$ cat src/rtl/bram_bist_ctrl.sv
// rtl/bram_bist_ctrl.sv - BRAM built-in self-test controller
// Runs write-all/read-all passes per enabled data pattern and tallies read mismatches.
module bram_bist_ctrl #(
    parameter int          DATA_WIDTH   = 16,
    parameter int          ADDR_WIDTH   = 4,
    parameter int          BYTEEN_WIDTH = 2,
    parameter int          READ_LATENCY = 1,
    parameter logic [31:0] LFSR_SEED    = 32'h1
) (
    input  logic                    clk,
    input  logic                    rst,
    input  logic                    start,
    input  logic [3:0]              pattern_mask,
    output logic                    busy,
    output logic                    done,
    output logic                    pass,
    output logic [15:0]             err_cnt,
    output logic [ADDR_WIDTH-1:0]   fail_addr,
    output logic [DATA_WIDTH-1:0]   fail_data,
    output logic                    we,
    output logic                    re,
    output logic [BYTEEN_WIDTH-1:0] byteen,
    output logic [ADDR_WIDTH-1:0]   waddr,
    output logic [ADDR_WIDTH-1:0]   raddr,
    output logic [DATA_WIDTH-1:0]   wdata,
    input  logic [DATA_WIDTH-1:0]   rdata
);

    localparam int PW    = 1 + ADDR_WIDTH + DATA_WIDTH;
    localparam int PIPEW = READ_LATENCY * PW;

    typedef enum logic [2:0] {
        S_IDLE,
        S_WRITE,
        S_READ,
        S_DRAIN,
        S_NEXT,
        S_DONE
    } state_t;

    state_t                  state;
    logic [3:0]              mask_q;
    logic [1:0]              pidx;
    logic [31:0]             lfsr;
    logic [DATA_WIDTH-1:0]   rexp;
    logic [1:0]              drain_cnt;
    logic [PIPEW-1:0]        pipe;

    logic [PW-1:0]           tail;
    logic                    tail_vld;
    logic [ADDR_WIDTH-1:0]   tail_addr;
    logic [DATA_WIDTH-1:0]   tail_exp;
    logic [2:0]              first_pat;
    logic [2:0]              after_pat;

    // Galois form, taps 32,22,2,1
    function automatic logic [31:0] lfsr_step(input logic [31:0] s);
        return s[0] ? ((s >> 1) ^ 32'h8020_0003) : (s >> 1);
    endfunction

    // Words wider than 32 bits take successive states in ascending 32-bit slices.
    function automatic logic [DATA_WIDTH-1:0] lfsr_word(input logic [31:0] s);
        logic [DATA_WIDTH-1:0] w;
        logic [31:0]           t;
        w = '0;
        t = s;
        for (int i = 0; i < DATA_WIDTH; i++) begin
            w[i] = t[i % 32];
            if ((i % 32) == 31) t = lfsr_step(t);
        end
        return w;
    endfunction

    function automatic logic [DATA_WIDTH-1:0] pattern_word(
        input logic [1:0]            p,
        input logic [ADDR_WIDTH-1:0] a,
        input logic [31:0]           s
    );
        logic [DATA_WIDTH+ADDR_WIDTH-1:0] ax;
        logic [DATA_WIDTH-1:0]            cb;
        logic [DATA_WIDTH-1:0]            w;
        ax = {{DATA_WIDTH{1'b0}}, a};
        cb = '0;
        for (int i = 0; i < DATA_WIDTH; i++) cb[i] = i[0] ^ a[0];
        case (p)
            2'd0:    w = ax[DATA_WIDTH-1:0];
            2'd1:    w = cb;
            2'd2:    w = ~cb;
            default: w = lfsr_word(s);
        endcase
        return w;
    endfunction

    // Lowest enabled pattern at or above 'from'; 3'd4 means none left.
    function automatic logic [2:0] next_pat(input logic [3:0] m, input logic [2:0] from);
        logic [2:0] r;
        r = 3'd4;
        for (int i = 3; i >= 0; i--) begin
            if (m[i] && (i >= int'(from))) r = 3'(i);
        end
        return r;
    endfunction

    assign tail      = pipe[PIPEW-1 -: PW];
    assign tail_vld  = tail[PW-1];
    assign tail_addr = tail[PW-2 -: ADDR_WIDTH];
    assign tail_exp  = tail[DATA_WIDTH-1:0];
    assign first_pat = next_pat(pattern_mask, 3'd0);
    assign after_pat = next_pat(mask_q, {1'b0, pidx} + 3'd1);

    always_ff @(posedge clk or posedge rst) begin
        if (rst) begin
            state     <= S_IDLE;
            mask_q    <= '0;
            pidx      <= '0;
            lfsr      <= '0;
            rexp      <= '0;
            drain_cnt <= '0;
            pipe      <= '0;
            busy      <= 1'b0;
            done      <= 1'b0;
            pass      <= 1'b0;
            err_cnt   <= '0;
            fail_addr <= '0;
            fail_data <= '0;
            we        <= 1'b0;
            re        <= 1'b0;
            byteen    <= '0;
            waddr     <= '0;
            raddr     <= '0;
            wdata     <= '0;
        end else begin
            // Each issued read travels with its address and expected word until rdata is valid.
            pipe <= (pipe << PW) | PIPEW'({re, raddr, rexp});
            if (tail_vld && (tail_exp != rdata)) begin
                if (err_cnt != 16'hFFFF) err_cnt <= err_cnt + 16'd1;
                if (err_cnt == 16'd0) begin
                    fail_addr <= tail_addr;
                    fail_data <= rdata;
                end
            end

            case (state)
                S_IDLE, S_DONE: begin
                    if (start) begin
                        err_cnt   <= '0;
                        fail_addr <= '0;
                        fail_data <= '0;
                        done      <= 1'b0;
                        pass      <= 1'b0;
                        mask_q    <= pattern_mask;
                        if (pattern_mask == 4'd0) begin
                            state <= S_DONE;
                            done  <= 1'b1;
                            pass  <= 1'b1;
                        end else begin
                            state  <= S_WRITE;
                            busy   <= 1'b1;
                            pidx   <= first_pat[1:0];
                            we     <= 1'b1;
                            byteen <= '1;
                            waddr  <= '0;
                            wdata  <= pattern_word(first_pat[1:0], '0, LFSR_SEED);
                            lfsr   <= lfsr_step(LFSR_SEED);
                        end
                    end
                end
                S_WRITE: begin
                    if (waddr == {ADDR_WIDTH{1'b1}}) begin
                        state  <= S_READ;
                        we     <= 1'b0;
                        byteen <= '0;
                        wdata  <= '0;
                        re     <= 1'b1;
                        raddr  <= '0;
                        rexp   <= pattern_word(pidx, '0, LFSR_SEED);
                        lfsr   <= lfsr_step(LFSR_SEED);
                    end else begin
                        waddr <= waddr + 1'b1;
                        wdata <= pattern_word(pidx, waddr + 1'b1, lfsr);
                        lfsr  <= lfsr_step(lfsr);
                    end
                end
                S_READ: begin
                    if (raddr == {ADDR_WIDTH{1'b1}}) begin
                        state     <= S_DRAIN;
                        re        <= 1'b0;
                        drain_cnt <= '0;
                    end else begin
                        raddr <= raddr + 1'b1;
                        rexp  <= pattern_word(pidx, raddr + 1'b1, lfsr);
                        lfsr  <= lfsr_step(lfsr);
                    end
                end
                S_DRAIN: begin
                    if (drain_cnt == 2'(READ_LATENCY - 1)) state <= S_NEXT;
                    else                                   drain_cnt <= drain_cnt + 2'd1;
                end
                S_NEXT: begin
                    if (after_pat[2]) begin
                        state <= S_DONE;
                        busy  <= 1'b0;
                        done  <= 1'b1;
                        pass  <= (err_cnt == 16'd0);
                    end else begin
                        state  <= S_WRITE;
                        pidx   <= after_pat[1:0];
                        we     <= 1'b1;
                        byteen <= '1;
                        waddr  <= '0;
                        wdata  <= pattern_word(after_pat[1:0], '0, LFSR_SEED);
                        lfsr   <= lfsr_step(LFSR_SEED);
                    end
                end
                default: state <= S_IDLE;
            endcase
        end
    end

endmodule

$ cat config.mk
export PLATFORM = asap7
export DESIGN_NAME = bram_bist_ctrl
export DESIGN_NICKNAME = d
export VERILOG_FILES = /design/src/rtl/bram_bist_ctrl.sv
export SDC_FILE = /design/constraint.sdc
export NUM_CORES = 1
export LEC_CHECK = 0
export BUFFER_PORTS_ARGS = -buffer_cell BUFx2_ASAP7_75t_R
export CORE_AREA = 0.8 0.8 16.1 23.9
export CORNER = BC
export CTS_CLUSTER_SIZE = 20
export DETAILED_ROUTE_END_ITERATION = 7
export DIE_AREA = 0 0 16.9 24.7
export PLACE_DENSITY = 0.54
export REMOVE_ABC_BUFFERS = 1
export SKIP_CTS_REPAIR_TIMING = 1
export SYNTH_ARGS = -nofsm -noshare
export SYNTH_HDL_FRONTEND = slang
export SYNTH_SLANG_ARGS = --single-unit
export TNS_END_PERCENT = 1
$ cat constraint.sdc
# times in ps, capacitances in fF
create_clock -name clk -period 289 [get_ports clk]
set_input_delay 43.35 -clock clk [delete_from_list [all_inputs] [get_ports clk]]
set_output_delay 43.35 -clock clk [all_outputs]
set_load 2 [all_outputs]
### After elaboration in Yosys (flattened, before gate mapping)

Cells that the tools add are included.

* output and inout bits: 67
* bits in latches: 0
* memories: 0
* register bits after elaboration: 147
* input port bits: 23
* memory bits (read-only): 0
* memory bits (writable): 0

* multiply operators: 0
* bitwise gates (word level): 5
* magnitude comparators: 4
* divide/modulo/power cells: 0
* shift-type cells: 0
* reductions and logical operators: 30
* mux-type cells: 83
* eq/ne operators: 25
* add/subtract/negate cells: 5

Operator list (number)
* $pmux 16 s3: 6
* $mux 16: 14
* $mux 32: 6
* $pmux 32 s4: 1
* $mux 4: 10
* $not 16->16: 2
* $pmux 16 s2: 1
* $mux 3: 10
* $mux 2: 13
* $ne 2x2->1 const B: 10
* $add 16x1->16 const B: 1
* $logic_not 16->1: 1
* $ne 16x16->1: 1
* $ne 16x16->1 const B: 1
* $reduce_and 4->1: 4
* $pmux 3 s5: 1
* $reduce_and 5->1: 3
* $pmux 4 s3: 1
* $reduce_and 3->1: 4
* $mux 1: 11
* $add 4x1->4 const B: 2
* $eq 4x4->1 const B: 2
* $logic_not 2->1: 4
* $pmux 1 s2: 4
* other kinds (23): 39

### Depth between registers and ports, before layout

Gate-level depths: netlist (run 1).

* depth in word-level cells: 11
* gate-level depth with buffers: 10
* depth with buffers taken out: 6

### Worst setup path before layout (run 1)

No wires, ideal clock.

* path kind: register to register
* start: register err_cnt[0]
* end: register err_cnt[0]
* period minus slack after synthesis: 239.5 ps
* arrival: 224.7 ps
* stages on the path, launching flop included: 7
* library setup time: 14.8 ps
* slack: 49.5 ps
* cells stage by stage: DFFASRHQNx1 -> OR5x1 -> OR4x2 -> OR3x2 -> NOR2x2 -> OR2x6 -> OA211x2

* word-level cells in the longest chain between the ends: 5

RTL lines
* start, declared: line 17 `output logic [15:0] err_cnt,`
* start signal, assigned: line 136 `if (err_cnt != 16'hFFFF) err_cnt <= err_cnt + 16'd1;`
* $add 16x1->16 / $ne 16x16->1 (equally long branches): line 136
* $mux 16: line 136
* $mux 16 *: line 135 `if (tail_vld && (tail_exp != rdata)) begin`
* $mux 16: line 145 `if (start) begin`
* $mux 16 *: line 143 `case (state)`

Every way passes the cells marked *; elsewhere a longest branch is shown, timed or not.
A chain may end at the register's enable or synchronous reset.

### Final worst setup path (run 1)

* start: register err_cnt[0]
* end: register err_cnt[3]

* word-level cells in the longest chain between the ends: 5

RTL lines (line)
* $add 16x1->16 / $ne 16x16->1 (equally long branches): 136
* $mux 16 *: 136
* $mux 16 *: 135
* $mux 16: 145
* $mux 16 *: 143

Marked as above.

==> results.txt, run 1 <==
* Total DRC errors in the routed layout: 0
- The path class of the tightest hold or removal check is in -> reg.
- The run finished with clean final reports.
* Cell Area, Synth: 111 um2
* Share of async-settable or async-resettable flops after synthesis: 100%
- Share of the synthesized area in the top cell type: 49.2%
- Die outline area: 417 um2
- Traced cell by cell, the critical path runs through OR5x1 > OR4x2 > OR3x2 > NOR2x2 > OR2x6 > OA211x2.
- The routed layout has 7592 vias.
* Htree depth: 4
- For this block, the initial DRC count from the detailed router was around 160.
* Vias per std cell: about 6.5
- Once detail routing completed, the nets flagged for antenna violations numbered 0.
- Port buffer count: 89
* CP endpoint kind: flop
* M4 wire length: between 100 and 150 um
* Net count reported at finish: 1012
- In this run the tightest slew margin relative to its limit is between 60% and 70%.
- The via count of the first global-routing pass was 7092.
* Final RePlAce weighted congestion: 0.546
- The pre-antenna-repair detailed-routing pass consisted of 4 iterations.
- DFFASRHQNx1_ASAP7_75t_R takes more of the synthesized area than any other cell.
- For flop-to-flop paths, the worst setup slack is 32 ps.
* Most frequent cells after synthesis: DFFASRHQNx1_ASAP7_75t_R, INVx1_ASAP7_75t_R, AO21x1_ASAP7_75t_R
- CTS tree: done
- Wire length of the first global-routing pass: 3680 um
- Total clock buffers created by CTS: 17
* Maximum number of buffers from clock root to sink: 2
* Crit Reg-Reg Endpoint: err_cnt[3]
* Initial cell density of the core: 31.6%
- Inserted Diodes: 0
* VDD IR max: 0.00897 V
- Unique masters post-synth: 43
- The worst setup path is launched from a flop.
- Including well taps, the total number of placed cells is approximately 1100.
* Final core occ: between 30% and 40%
- Worst setup path endpoint: err_cnt[3]
* Origin of the critical flop-to-flop path: err_cnt[0]
* Post-synthesis sequential area ratio: 49.2%
* Leakage power: 68.1 nW
- After technology mapping, the gate count stands at 755.
- FILL cells: 1803
* Main flop type after synthesis: DFFASRHQNx1_ASAP7_75t_R
* Clk sink count: 144
* Instance area after placement: 128 um2
* Data required time of the worst path: about 330 ps
- Gr usage total: 6.99%
* Final critical delay including setup and external delays: 257 ps
- Averaged over all synthesized cells, the footprint is between 0.1 and 0.15 um2.
- Boundary pin count: 90
- Power comes to 3.70 mW.
- Highest metal layer with signal wires: M5
- The cell sitting at the root of the clock tree is a BUFx8_ASAP7_75t_R.
- Max frequency: 3900 MHz
- Ratio of total power to cell area: 27400 nW/um2
- Unrepaired setup endpoints after global routing: false
* Area growth from synthesis to final layout: 21.6%
* X dimension of the die: 16.9 um
- Proportion of layout cells with a drive suffix above 1: 29.2%
- Top post-synthesis cells by area: DFFASRHQNx1_ASAP7_75t_R, OAI21x1_ASAP7_75t_R, AO21x1_ASAP7_75t_R, OR3x1_ASAP7_75t_R, INVx1_ASAP7_75t_R
- The worst register-to-register path has a depth of 6.
- Max-Cap Viols: 0
- After clock tree synthesis, the clock-pin slew on the worst setup and hold paths is 10 ps.
- After legalization and detailed placement, the total HPWL measured 1740 um.
- Final worst hold slack: 5.42 ps
* Final Setup Violations: 0
- Non-filler instance count after layout: about 1200
* Peak per-stage delay on the critical path: 56 ps
- At the pin with the least slew margin, the transition time is 118 ps.
- Worst path slowest cell: DFFASRHQNx1_ASAP7_75t_R
* Most repeated cell in the gate-level netlist after synthesis: DFFASRHQNx1_ASAP7_75t_R
* Maximum fanout along the worst path: 8
- Clock skew on the completed layout was measured at 4.76 ps.
* Final count of hold timing violations: 0
- Launching instance or port of the critical path: err_cnt[0]
* Area inside the core boundary: 351 um2
- Final wirelength: 2350 um
- Site row count: 85
- Maximum number of pins on one net before global-route repair: 46
- Count of warnings emitted by yosys: 1
* Fin. max-slew vios: 0
- At the later pin of the worst-skew pair, clock insertion delay measures 60 ps.
- The floorplan step set the die height to 24.7 um.
* Area of all placed cells without fillers: 135 um2
* Routed length on M2: 845 um
* Seq cells post-synth: 144
- Average wire per cell in the routed design: 2.00 um
* Portion of the clock cycle consumed by the worst path in the final layout: 88.8%
- Data arrival time at the worst-slack endpoint: 300 ps
- After global routing the overflow that remains totals 0.
- The critical path is of the reg -> reg type.
- M3 WL: 1300 um
## layout make-up
| class | instances | area, um2 | share of cell area (%) |
|---|---|---|---|
| Tie cell | 144 | 6.30 | 4.67 |
| Inverter | 101 | 4.48 | 3.32 |
| Clock inverter | 11 | 1.18 | 0.876 |
| Timing Repair Buffer | 120 | 9.59 | 7.11 |
| Clock buffer | 21 | 5.76 | 4.27 |
| Tap cell | 170 | 4.96 | 3.68 |
| Multi-Input combinational cell | 461 | 48.0 | 35.6 |
| Sequential cell | 144 | 54.6 | 40.5 |
## cells in the final DEF, fill, tap and decap left out, drive strengths merged
cell type | synthesis | routed
AND4 | 4 | 4
AOI21 | 23 | 23
OR2 | 13 | 13
OA211 | 37 | 37
AND5 | 1 | 1
CKINVDC | 0 | 1
OR5 | 5 | 5
NOR2 | 29 | 29
OR4 | 12 | 12
AND3 | 35 | 35
XOR2 | 3 | 3
AND2 | 10 | 10
XNOR2 | 18 | 18
AOI211 | 2 | 2
OAI22 | 3 | 3
OA22 | 1 | 1
NAND2 | 38 | 38
OAI21 | 47 | 47
NAND3 | 1 | 1
AO21 | 63 | 63
BUF | 48 | 141
DFFASRHQN | 144 | 144
OR3 | 57 | 57
TIEHI | 1 | 144
OA21 | 42 | 42
AOI22 | 11 | 11
AOI221 | 1 | 1
AO32 | 2 | 2
INV | 101 | 111
AO22 | 1 | 1
NOR3 | 2 | 2
## critical path, delay by kind of cell (launching register included)
kind            cells  cell delay [ps]
flops               1               56
compound gates      1               20
simple gates        5              163
## registers in the layout (all words and copies together) (netlist names), 3 cells and up
name,cells
fail_data,16
mask_q,3
lfsr,32
rexp,16
fail_addr,4
raddr,4
waddr,4
wdata,16
pipe,21
err_cnt,16
state,3
## per-stage QoR
stage	setup WS, ps	TNS, ps
after CTS	33.0	0
after global routing	26.3	0
after global placement	35.6	0
after floorplan	-82.5	-5724
after detailed placement	33.9	0
final	32.3	0
## report_power, final
| group | total (mW) | switching, mW | leakage (nW) | internal, mW |
|---|---|---|---|---|
| clock network | 0.951 | 0.365 | 6.46 | 0.586 |
| logic | 1.67 | 0.931 | 46.0 | 0.743 |
| registers | 1.07 | 0.161 | 15.7 | 0.910 |
## metal layers
metal,vias to the layer above,GRT usage [%]
M7,-,0
M6,0,0
M5,0,2.57
M4,63,1.79
M3,281,15.6
M2,4359,13.9
M1,2889,-
## logic make-up after synthesis
group	after synthesis	synth area share (%)
AOI/OAI and AO/OA	233	22.9
and+or+nand+nor	207	17.3
buffers and inverters	149	7.42
DFF	144	49.2
xor gates and xnor gates	21	3.05
other	1	0.0395
## worst min-delay path by stage
stage,start,to,slack [ps],cells past startpoint
after global routing,pattern_mask[3],mask_q[3],2,2
after floorplan,rexp[0],pipe[0],36,1
after detailed placement,re,pipe[20],37,1
final,pattern_mask[3],mask_q[3],5,2
after CTS,pattern_mask[3],mask_q[3],0.7,2
after global placement,re,pipe[20],37,1
Power figures use the tool's default switching activity.
==> run 2: changes to the inputs <==
MAX_ROUTING_LAYER = M5   (was unset)
==> run 2 against run 1 <==
The run now ends with hold timing unresolved. Via count fell by 0.34%. Wire length fell by 0.43%. Sequential power barely moved. Non-clock buffer count fell by 1. Maximum frequency fell by 0.98%. Worst hold slack got worse by 6.9 ps. Utilization barely moved. Clock skew rose by 1.2 ps. Clock-buffer cell count rose by 1. Setup slack got worse by 2.5 ps. Register-to-register slack got worse by 3 ps. Largest cell class unchanged.
==> results.txt, run 2 (synthesized netlist as in run 1, its figures left out) <==
- Biggest register: lfsr
* Max Clock Skew: 5.98 ps
- Data required time of the worst path: 331 ps
- Violated checks: hold timing
- Final wirelength: around 2300 um
* Inserted Diodes: 0
* Post-CTS clock slew at the launch and capture registers of the worst setup and hold paths: 10 ps
- Final core occ: 38.4%
* Fin. max-slew vios: 0
- Site row count: 85
- M3 is the most crowded layer.
- Portion of the clock cycle consumed by the worst path in the final layout: 89.7%
* Run status: finished with violations
- Worst slew pin tran: roughly 120 ps
- Once the floorplan was initialized, standard cells occupied a little under a third of the core.
- Multi-input gate area: 48.0 um2
- Total DRC errors in the routed layout: 0
- Area growth from synthesis to final layout: 21.6%
- Summing over every cut layer, the via total after detailed routing is around 7600.
- Boundary pin count: 90
- After detailed routing, the number of vias per cell comes to 6.46.
* Die height: 24.7 um
- Clk sink count: 144
* Setup WS post-layout: 29.8 ps
- The worst hold path belongs to the class in -> async.
* Top library cells by usage in the layout, fill and taps aside: DFFASRHQNx1_ASAP7_75t_R, TIEHIx1_ASAP7_75t_R, INVx1_ASAP7_75t_R, BUFx2_ASAP7_75t_R, AO21x1_ASAP7_75t_R
- STA classifies the critical path endpoint as a flop.
- The number of clock buffers added by TritonCTS is 17.
- Before antenna repair, the detailed router went through 4 iterations.
- Average wire per cell in the routed design: roughly 2.0 um
* Detailed placement HPWL: approximately 1700 um
- Slew Limit Headroom: approximately 63%
* Max frequency: 3860 MHz
- VDD IR max: 0.0113 V
- Across every metal layer, demand over resource in global routing totals 9.23%.
- Global routing M3 resource utilization: 15.8%
* Proportion of layout cells with a drive suffix above 1: 29.2%
* Final count of hold timing violations: 1
- Of all nets on the critical path, the largest fanout is 8.
- Die outline area: 417 um2
- Via count of the first global-routing pass: 7188
* Leakage power: 68.3 nW
* Port buffer count: 89
- Sequential cell area: 54.6 um2
- The first global-routing pass estimated 3760 um of wire.
- Maximum number of buffers from clock root to sink: 2
* M2 Track Usage GR: 14.2%
* Source-to-sink clock delay at the later pin of the worst-skew pair: slightly above 60 ps
* Max-Cap Viols: 0
- In this run, the number of DRC markers left after iteration 0 of detailed routing was 136.
* Unrepaired setup endpoints after global routing: false
* Post-Place Setup Slack: 33.6 ps
* Final worst hold slack: -1.43 ps
- Entering global routing, the biggest net connects between 40 and 50 pins.
* Net count reported at finish: 1011
- Area inside the core boundary: roughly 350 um2
- Final critical delay including setup and external delays: roughly 260 ps
- CTS tree: done
- GRT overflow: 0
* Clk Tree Root Cell: BUFx8_ASAP7_75t_R
* M4 routing resource usage after global routing: 1.85%
- The register with the most flip-flops in the layout has 32 of them.
* Data arrival time at the worst-slack endpoint: 302 ps
- X dimension of the die: 16.9 um
- The count of nets left with antenna violations once routing finished came out at 0.
- Final Setup Violations: 0
* Critical path cell sequence: OR5x1 > OR4x2 > OR3x2 > NOR2x2 > OR2x6 > OA211x2
- The largest individual stage delay along the critical path comes from the cell DFFASRHQNx1_ASAP7_75t_R.
* Largest registers: lfsr x32, pipe x21
* Ratio of total power to cell area: 27600 nW/um2
- Startpoint type of the worst setup path: flop
- Final RePlAce weighted congestion: ~0.60
* FILL cells: between 1500 and 2000
- The worst setup path is of the reg -> reg kind.
* Peak per-stage delay on the critical path: around 56 ps
- The clock tree synthesis step divided the H-tree into 4 levels.
run 2: changes by cell type in the layout (fill, tap and decap cells not counted):
cell                      delta
INVx4_ASAP7_75t_R            -3
BUFx8_ASAP7_75t_R            +1
INVx5_ASAP7_75t_R            +2
INVx3_ASAP7_75t_R            +1
BUFx12_ASAP7_75t_R           +1
BUFx2_ASAP7_75t_R            -2
CKINVDCx5p33_ASAP7_75t_R     -1
run 2: per-stage QoR:
stage	instance area [um2]	TNS [ps]	std cells	hold slack (ps)	power, mW
after global placement	128	0	1139	36.8	2.76
final	135	0	1171	-1.43	3.72
after CTS	135	0	1171	2.16	3.75
after detailed placement	128	0	1139	37.0	2.76
after global routing	135	0	1171	0.286	3.86
after floorplan	113	-5724	850	36.1	2.42
run 2: final timing paths:
kind                            slack, ps            start  cells past startpoint            to
worst min-delay path                   -1              rst                      2          pass
worst max register to register         30       err_cnt[0]                      6    err_cnt[7]
min in group clk                        6  pattern_mask[3]                      2     mask_q[3]
worst max-delay path                   30       err_cnt[0]                      6    err_cnt[7]
worst min register to register         34               re                      1      pipe[20]
max in group asynchronous             203              rst                      3  fail_data[9]
run 2: report_power, final:
group / switching [mW] / internal, mW / leakage [nW] / total (mW)
Clock: 0.355 / 0.619 / 6.72 / 0.974
Combinational: 0.931 / 0.743 / 45.9 / 1.67
Sequential: 0.162 / 0.910 / 15.7 / 1.07
run 2: routing by layer:
| metal | up-vias | routed length [um] |
|---|---|---|
| M6 | 0 | 0 |
| M4 | 68 | 128 |
| M7 | - | 0 |
| M1 | 2886 | - |
| M3 | 263 | 1290 |
| M5 | 0 | 64 |
| M2 | 4349 | 847 |
run 2: layout make-up:
class,count,share of cell area [%]
Clock inverter,10,0.649
Multi-Input combinational cell,461,35.6
Tie cell,144,4.67
Sequential cell,144,40.5
Tap cell,170,3.68
Timing Repair Buffer,119,7.06
Inverter,101,3.32
Clock buffer,22,4.52
run 2: critical path: cells and delay by family, from the launching register on:
| kind | cells | cell delay, ps |
|---|---|---|
| AND/OR/NAND/NOR | 5 | 164 |
| flip-flops | 1 | 56 |
| AO/OA/AOI/OAI | 1 | 20 |
==> run 3: changes to the inputs <==
RECOVER_POWER = 100   (was unset)
==> run 3 against run 2 <==
The flow now finishes without violations. Maximum frequency is 3.8% lower. Clock skew is 0.085 ps higher. Clock power hardly changed. Wire length is 0.56% higher. Sequential power hardly changed. Setup slack worse by 10 ps. Sequential share of layout area is 0.16 points higher. Worst hold slack better by 7.6 ps. Cell count stayed put. Via count is 0.66% higher. Critical path type unchanged. Largest power group unchanged.
==> results.txt, run 3 (synthesized netlist as in run 1, its figures left out) <==
- The internal power of the cells totals 2.26 mW.
- The clock arrives with 6.06 ps of skew.
- Sequential cell area: 54.6 um2
* Htree depth: 4
- The final number of max-transition violations is 0.
- Peak per-stage delay on the critical path: around 56 ps
* Average wire per cell in the routed design: 2.01 um
- Area inside the core boundary: ~350 um2
- In this run the worst path has a maximum fanout of 8.
* Final worst hold slack: 6.17 ps
* Net count reported at finish: 1011
- Max frequency: roughly 3700 MHz
* Routed length on M2: 862 um
- Once placement finished, the instance area stood at about 130 um2.
- Port buffer count: 89
- The final route contains 7616 vias.
* Critical Setup Path Class: reg -> reg
- DR pass1 iterations: 4
- Biggest register: lfsr
- Area of all placed cells without fillers: 134 um2
- Leakage power: 67.4 nW
* Final RePlAce weighted congestion: 0.597
- Maximum number of pins on one net before global-route repair: 46
* Startpoint type of the worst setup path: flop
- After detailed routing, the total wire length is 2350 um.
* Final count of hold timing violations: 0
* Sequential power share: 28.9%
- Clock latency on the worst-skew pair, taken at its later pin, is 61 ps.
- The share of total power dissipated in the clock network is 26.3%.
- Sw frac: 39.0%
- The first global-routing pass estimated 3760 um of wire.
- Routed Antenna Nets: 0
- In this run the clock root is driven by a BUFx8_ASAP7_75t_R.
- Flip-flop count of the largest register, all copies and words added: 32
* Data arrival time at the worst-slack endpoint: 312 ps
* Worst setup path endpoint: err_cnt[7]
- GRT overflow: 0
* Multi-input gate area: 48.0 um2
- Crit Reg-Reg Endpoint: err_cnt[7]
- The worst path uses 93.2% of the clock period.
* Vias per std cell: between 6 and 7
- FILL cells: 1821
- Detailed routing placed a total of around 120 um of wire on M4.
- Counting the buffers created by CTS gives 17.
- TritonCTS built the clock tree.
* Maximum number of buffers from clock root to sink: 2
- Class of the tightest hold or removal check: in -> reg
- During I/O placement, the number of pins put on the boundary was 90.
- Setup violations remaining at the end of the flow were counted as 0.
* X dimension of the die: ~17 um
* Proportion of layout cells with a drive suffix above 1: between 20% and 30%
- The die is 24.7 um tall.
* Net switching component of the power: 1.45 mW
- The run finished with clean final reports.
- Fraction of power consumed by combinational cells: 44.8%
* Largest registers: lfsr x32, pipe x21
- Summed over all nets, the half-perimeter wirelength after detailed placement is ~1700 um.
* Inserted Diodes: 0
- Launching instance or port of the critical path: err_cnt[0]
- In the routed design, unresolved DRC markers number 0.
* Ratio of total power to cell area: about 28000 nW/um2
- Area growth from synthesis to final layout: 21.1%
* Register-to-Register Path Depth: 6
- In the layout the commonest cells are DFFASRHQNx1_ASAP7_75t_R, TIEHIx1_ASAP7_75t_R, BUFx2_ASAP7_75t_R, INVx1_ASAP7_75t_R, AO21x1_ASAP7_75t_R.
- Starting DRT DRC Count: 116
- In this run the critical register-to-register path is launched from err_cnt[0].
* Worst path slowest cell: DFFASRHQNx1_ASAP7_75t_R
- Site row count: 85
* CP endpoint kind: flop
- Post-CTS clock slew at the launch and capture registers of the worst setup and hold paths: 10 ps
- The critical path goes through OR5x1 > OR4x1 > OR3x1 > NOR2x2 > OR2x6 > OA211x2.
- Die outline area: 417 um2
- Data required time of the worst path: around 330 ps
- In this run the register-to-register setup slack is between 15 and 20 ps.
* Unrepaired setup endpoints after global routing: false
- Subtracting the final worst setup slack from the clock period gives 269 ps.
- Via count of the first global-routing pass: around 7200
- Max-Cap Viols: 0
* M3 WL: 1300 um
- At the pin with the least slew margin, the transition time is 284 ps.
- IR analysis of the VDD net gives a maximum drop of 0.0112 V.
- Gr usage total: under 10%
- Slew Limit Headroom: 11.2%
* Initial cell density of the core: 31.6%
* Clk sink count: between 100 and 150
-- run 3: layer usage --
layer	up-vias	track usage (%)	share of wire, %
M2	4422	14.2	37
M6	0	-	0
M3	243	15.8	56
M1	2886	-	-
M5	0	2.50	2.7
M7	-	-	0
M4	65	1.85	5.0
-- run 3: worst max-delay path: cells and delay by family, from the launching register on --
family           cells  cell delay, ps
AO/OA/AOI/OAI        1              20
flip-flops           1              56
AND/OR/NAND/NOR      5             174
-- run 3: cell type report --
class | instances | area share (%)
Timing Repair Buffer | 119 | 6.75
Clock inverter | 10 | 0.651
Tie cell | 144 | 4.69
Inverter | 101 | 3.30
Sequential cell | 144 | 40.7
Multi-Input combinational cell | 461 | 35.7
Tap cell | 170 | 3.69
Clock buffer | 22 | 4.54
-- run 3: worst min path at each step --
| stage | end | depth (start not counted) | slack (ps) | start |
|---|---|---|---|---|
| 2_1_floorplan | pipe[0] | 1 | 36 | rexp[0] |
| 3_3_place_gp | pipe[20] | 1 | 37 | re |
| 3_5_place_dp | pipe[20] | 1 | 37 | re |
| 4_1_cts | fail_data[1] | 3 | 2 | rdata[1] |
| 5_1_grt | mask_q[3] | 2 | 2 | pattern_mask[3] |
| 6_report | mask_q[3] | 2 | 6 | pattern_mask[3] |
-- run 3: power groups by stage --
| stage | sequential (mW) | combinational (mW) | clock, mW |
|---|---|---|---|
| finish | 1.07 | 1.66 | 0.975 |
| global route | 1.09 | 1.74 | 1.02 |
| CTS | 1.07 | 1.68 | 0.991 |
| detailed placement | 1.09 | 1.67 | 0 |
| global placement | 1.08 | 1.68 | 0 |
| floorplan | 1.12 | 1.29 | 0 |
-- run 3: through the flow --
stage | setup WS, ps | total power, mW | util [%] | setup TNS, ps | instances
6_report | 19.6 | 3.71 | 38.3 | 0 | 1171
5_1_grt | 15.3 | 3.84 | 38.3 | 0 | 1171
4_1_cts | 31.7 | 3.75 | 38.4 | 0 | 1171
3_5_place_dp | 33.6 | 2.76 | 36.4 | 0 | 1139
3_3_place_gp | 35.6 | 2.76 | 36.4 | 0 | 1139
2_1_floorplan | -82.5 | 2.42 | - | -5724 | 850
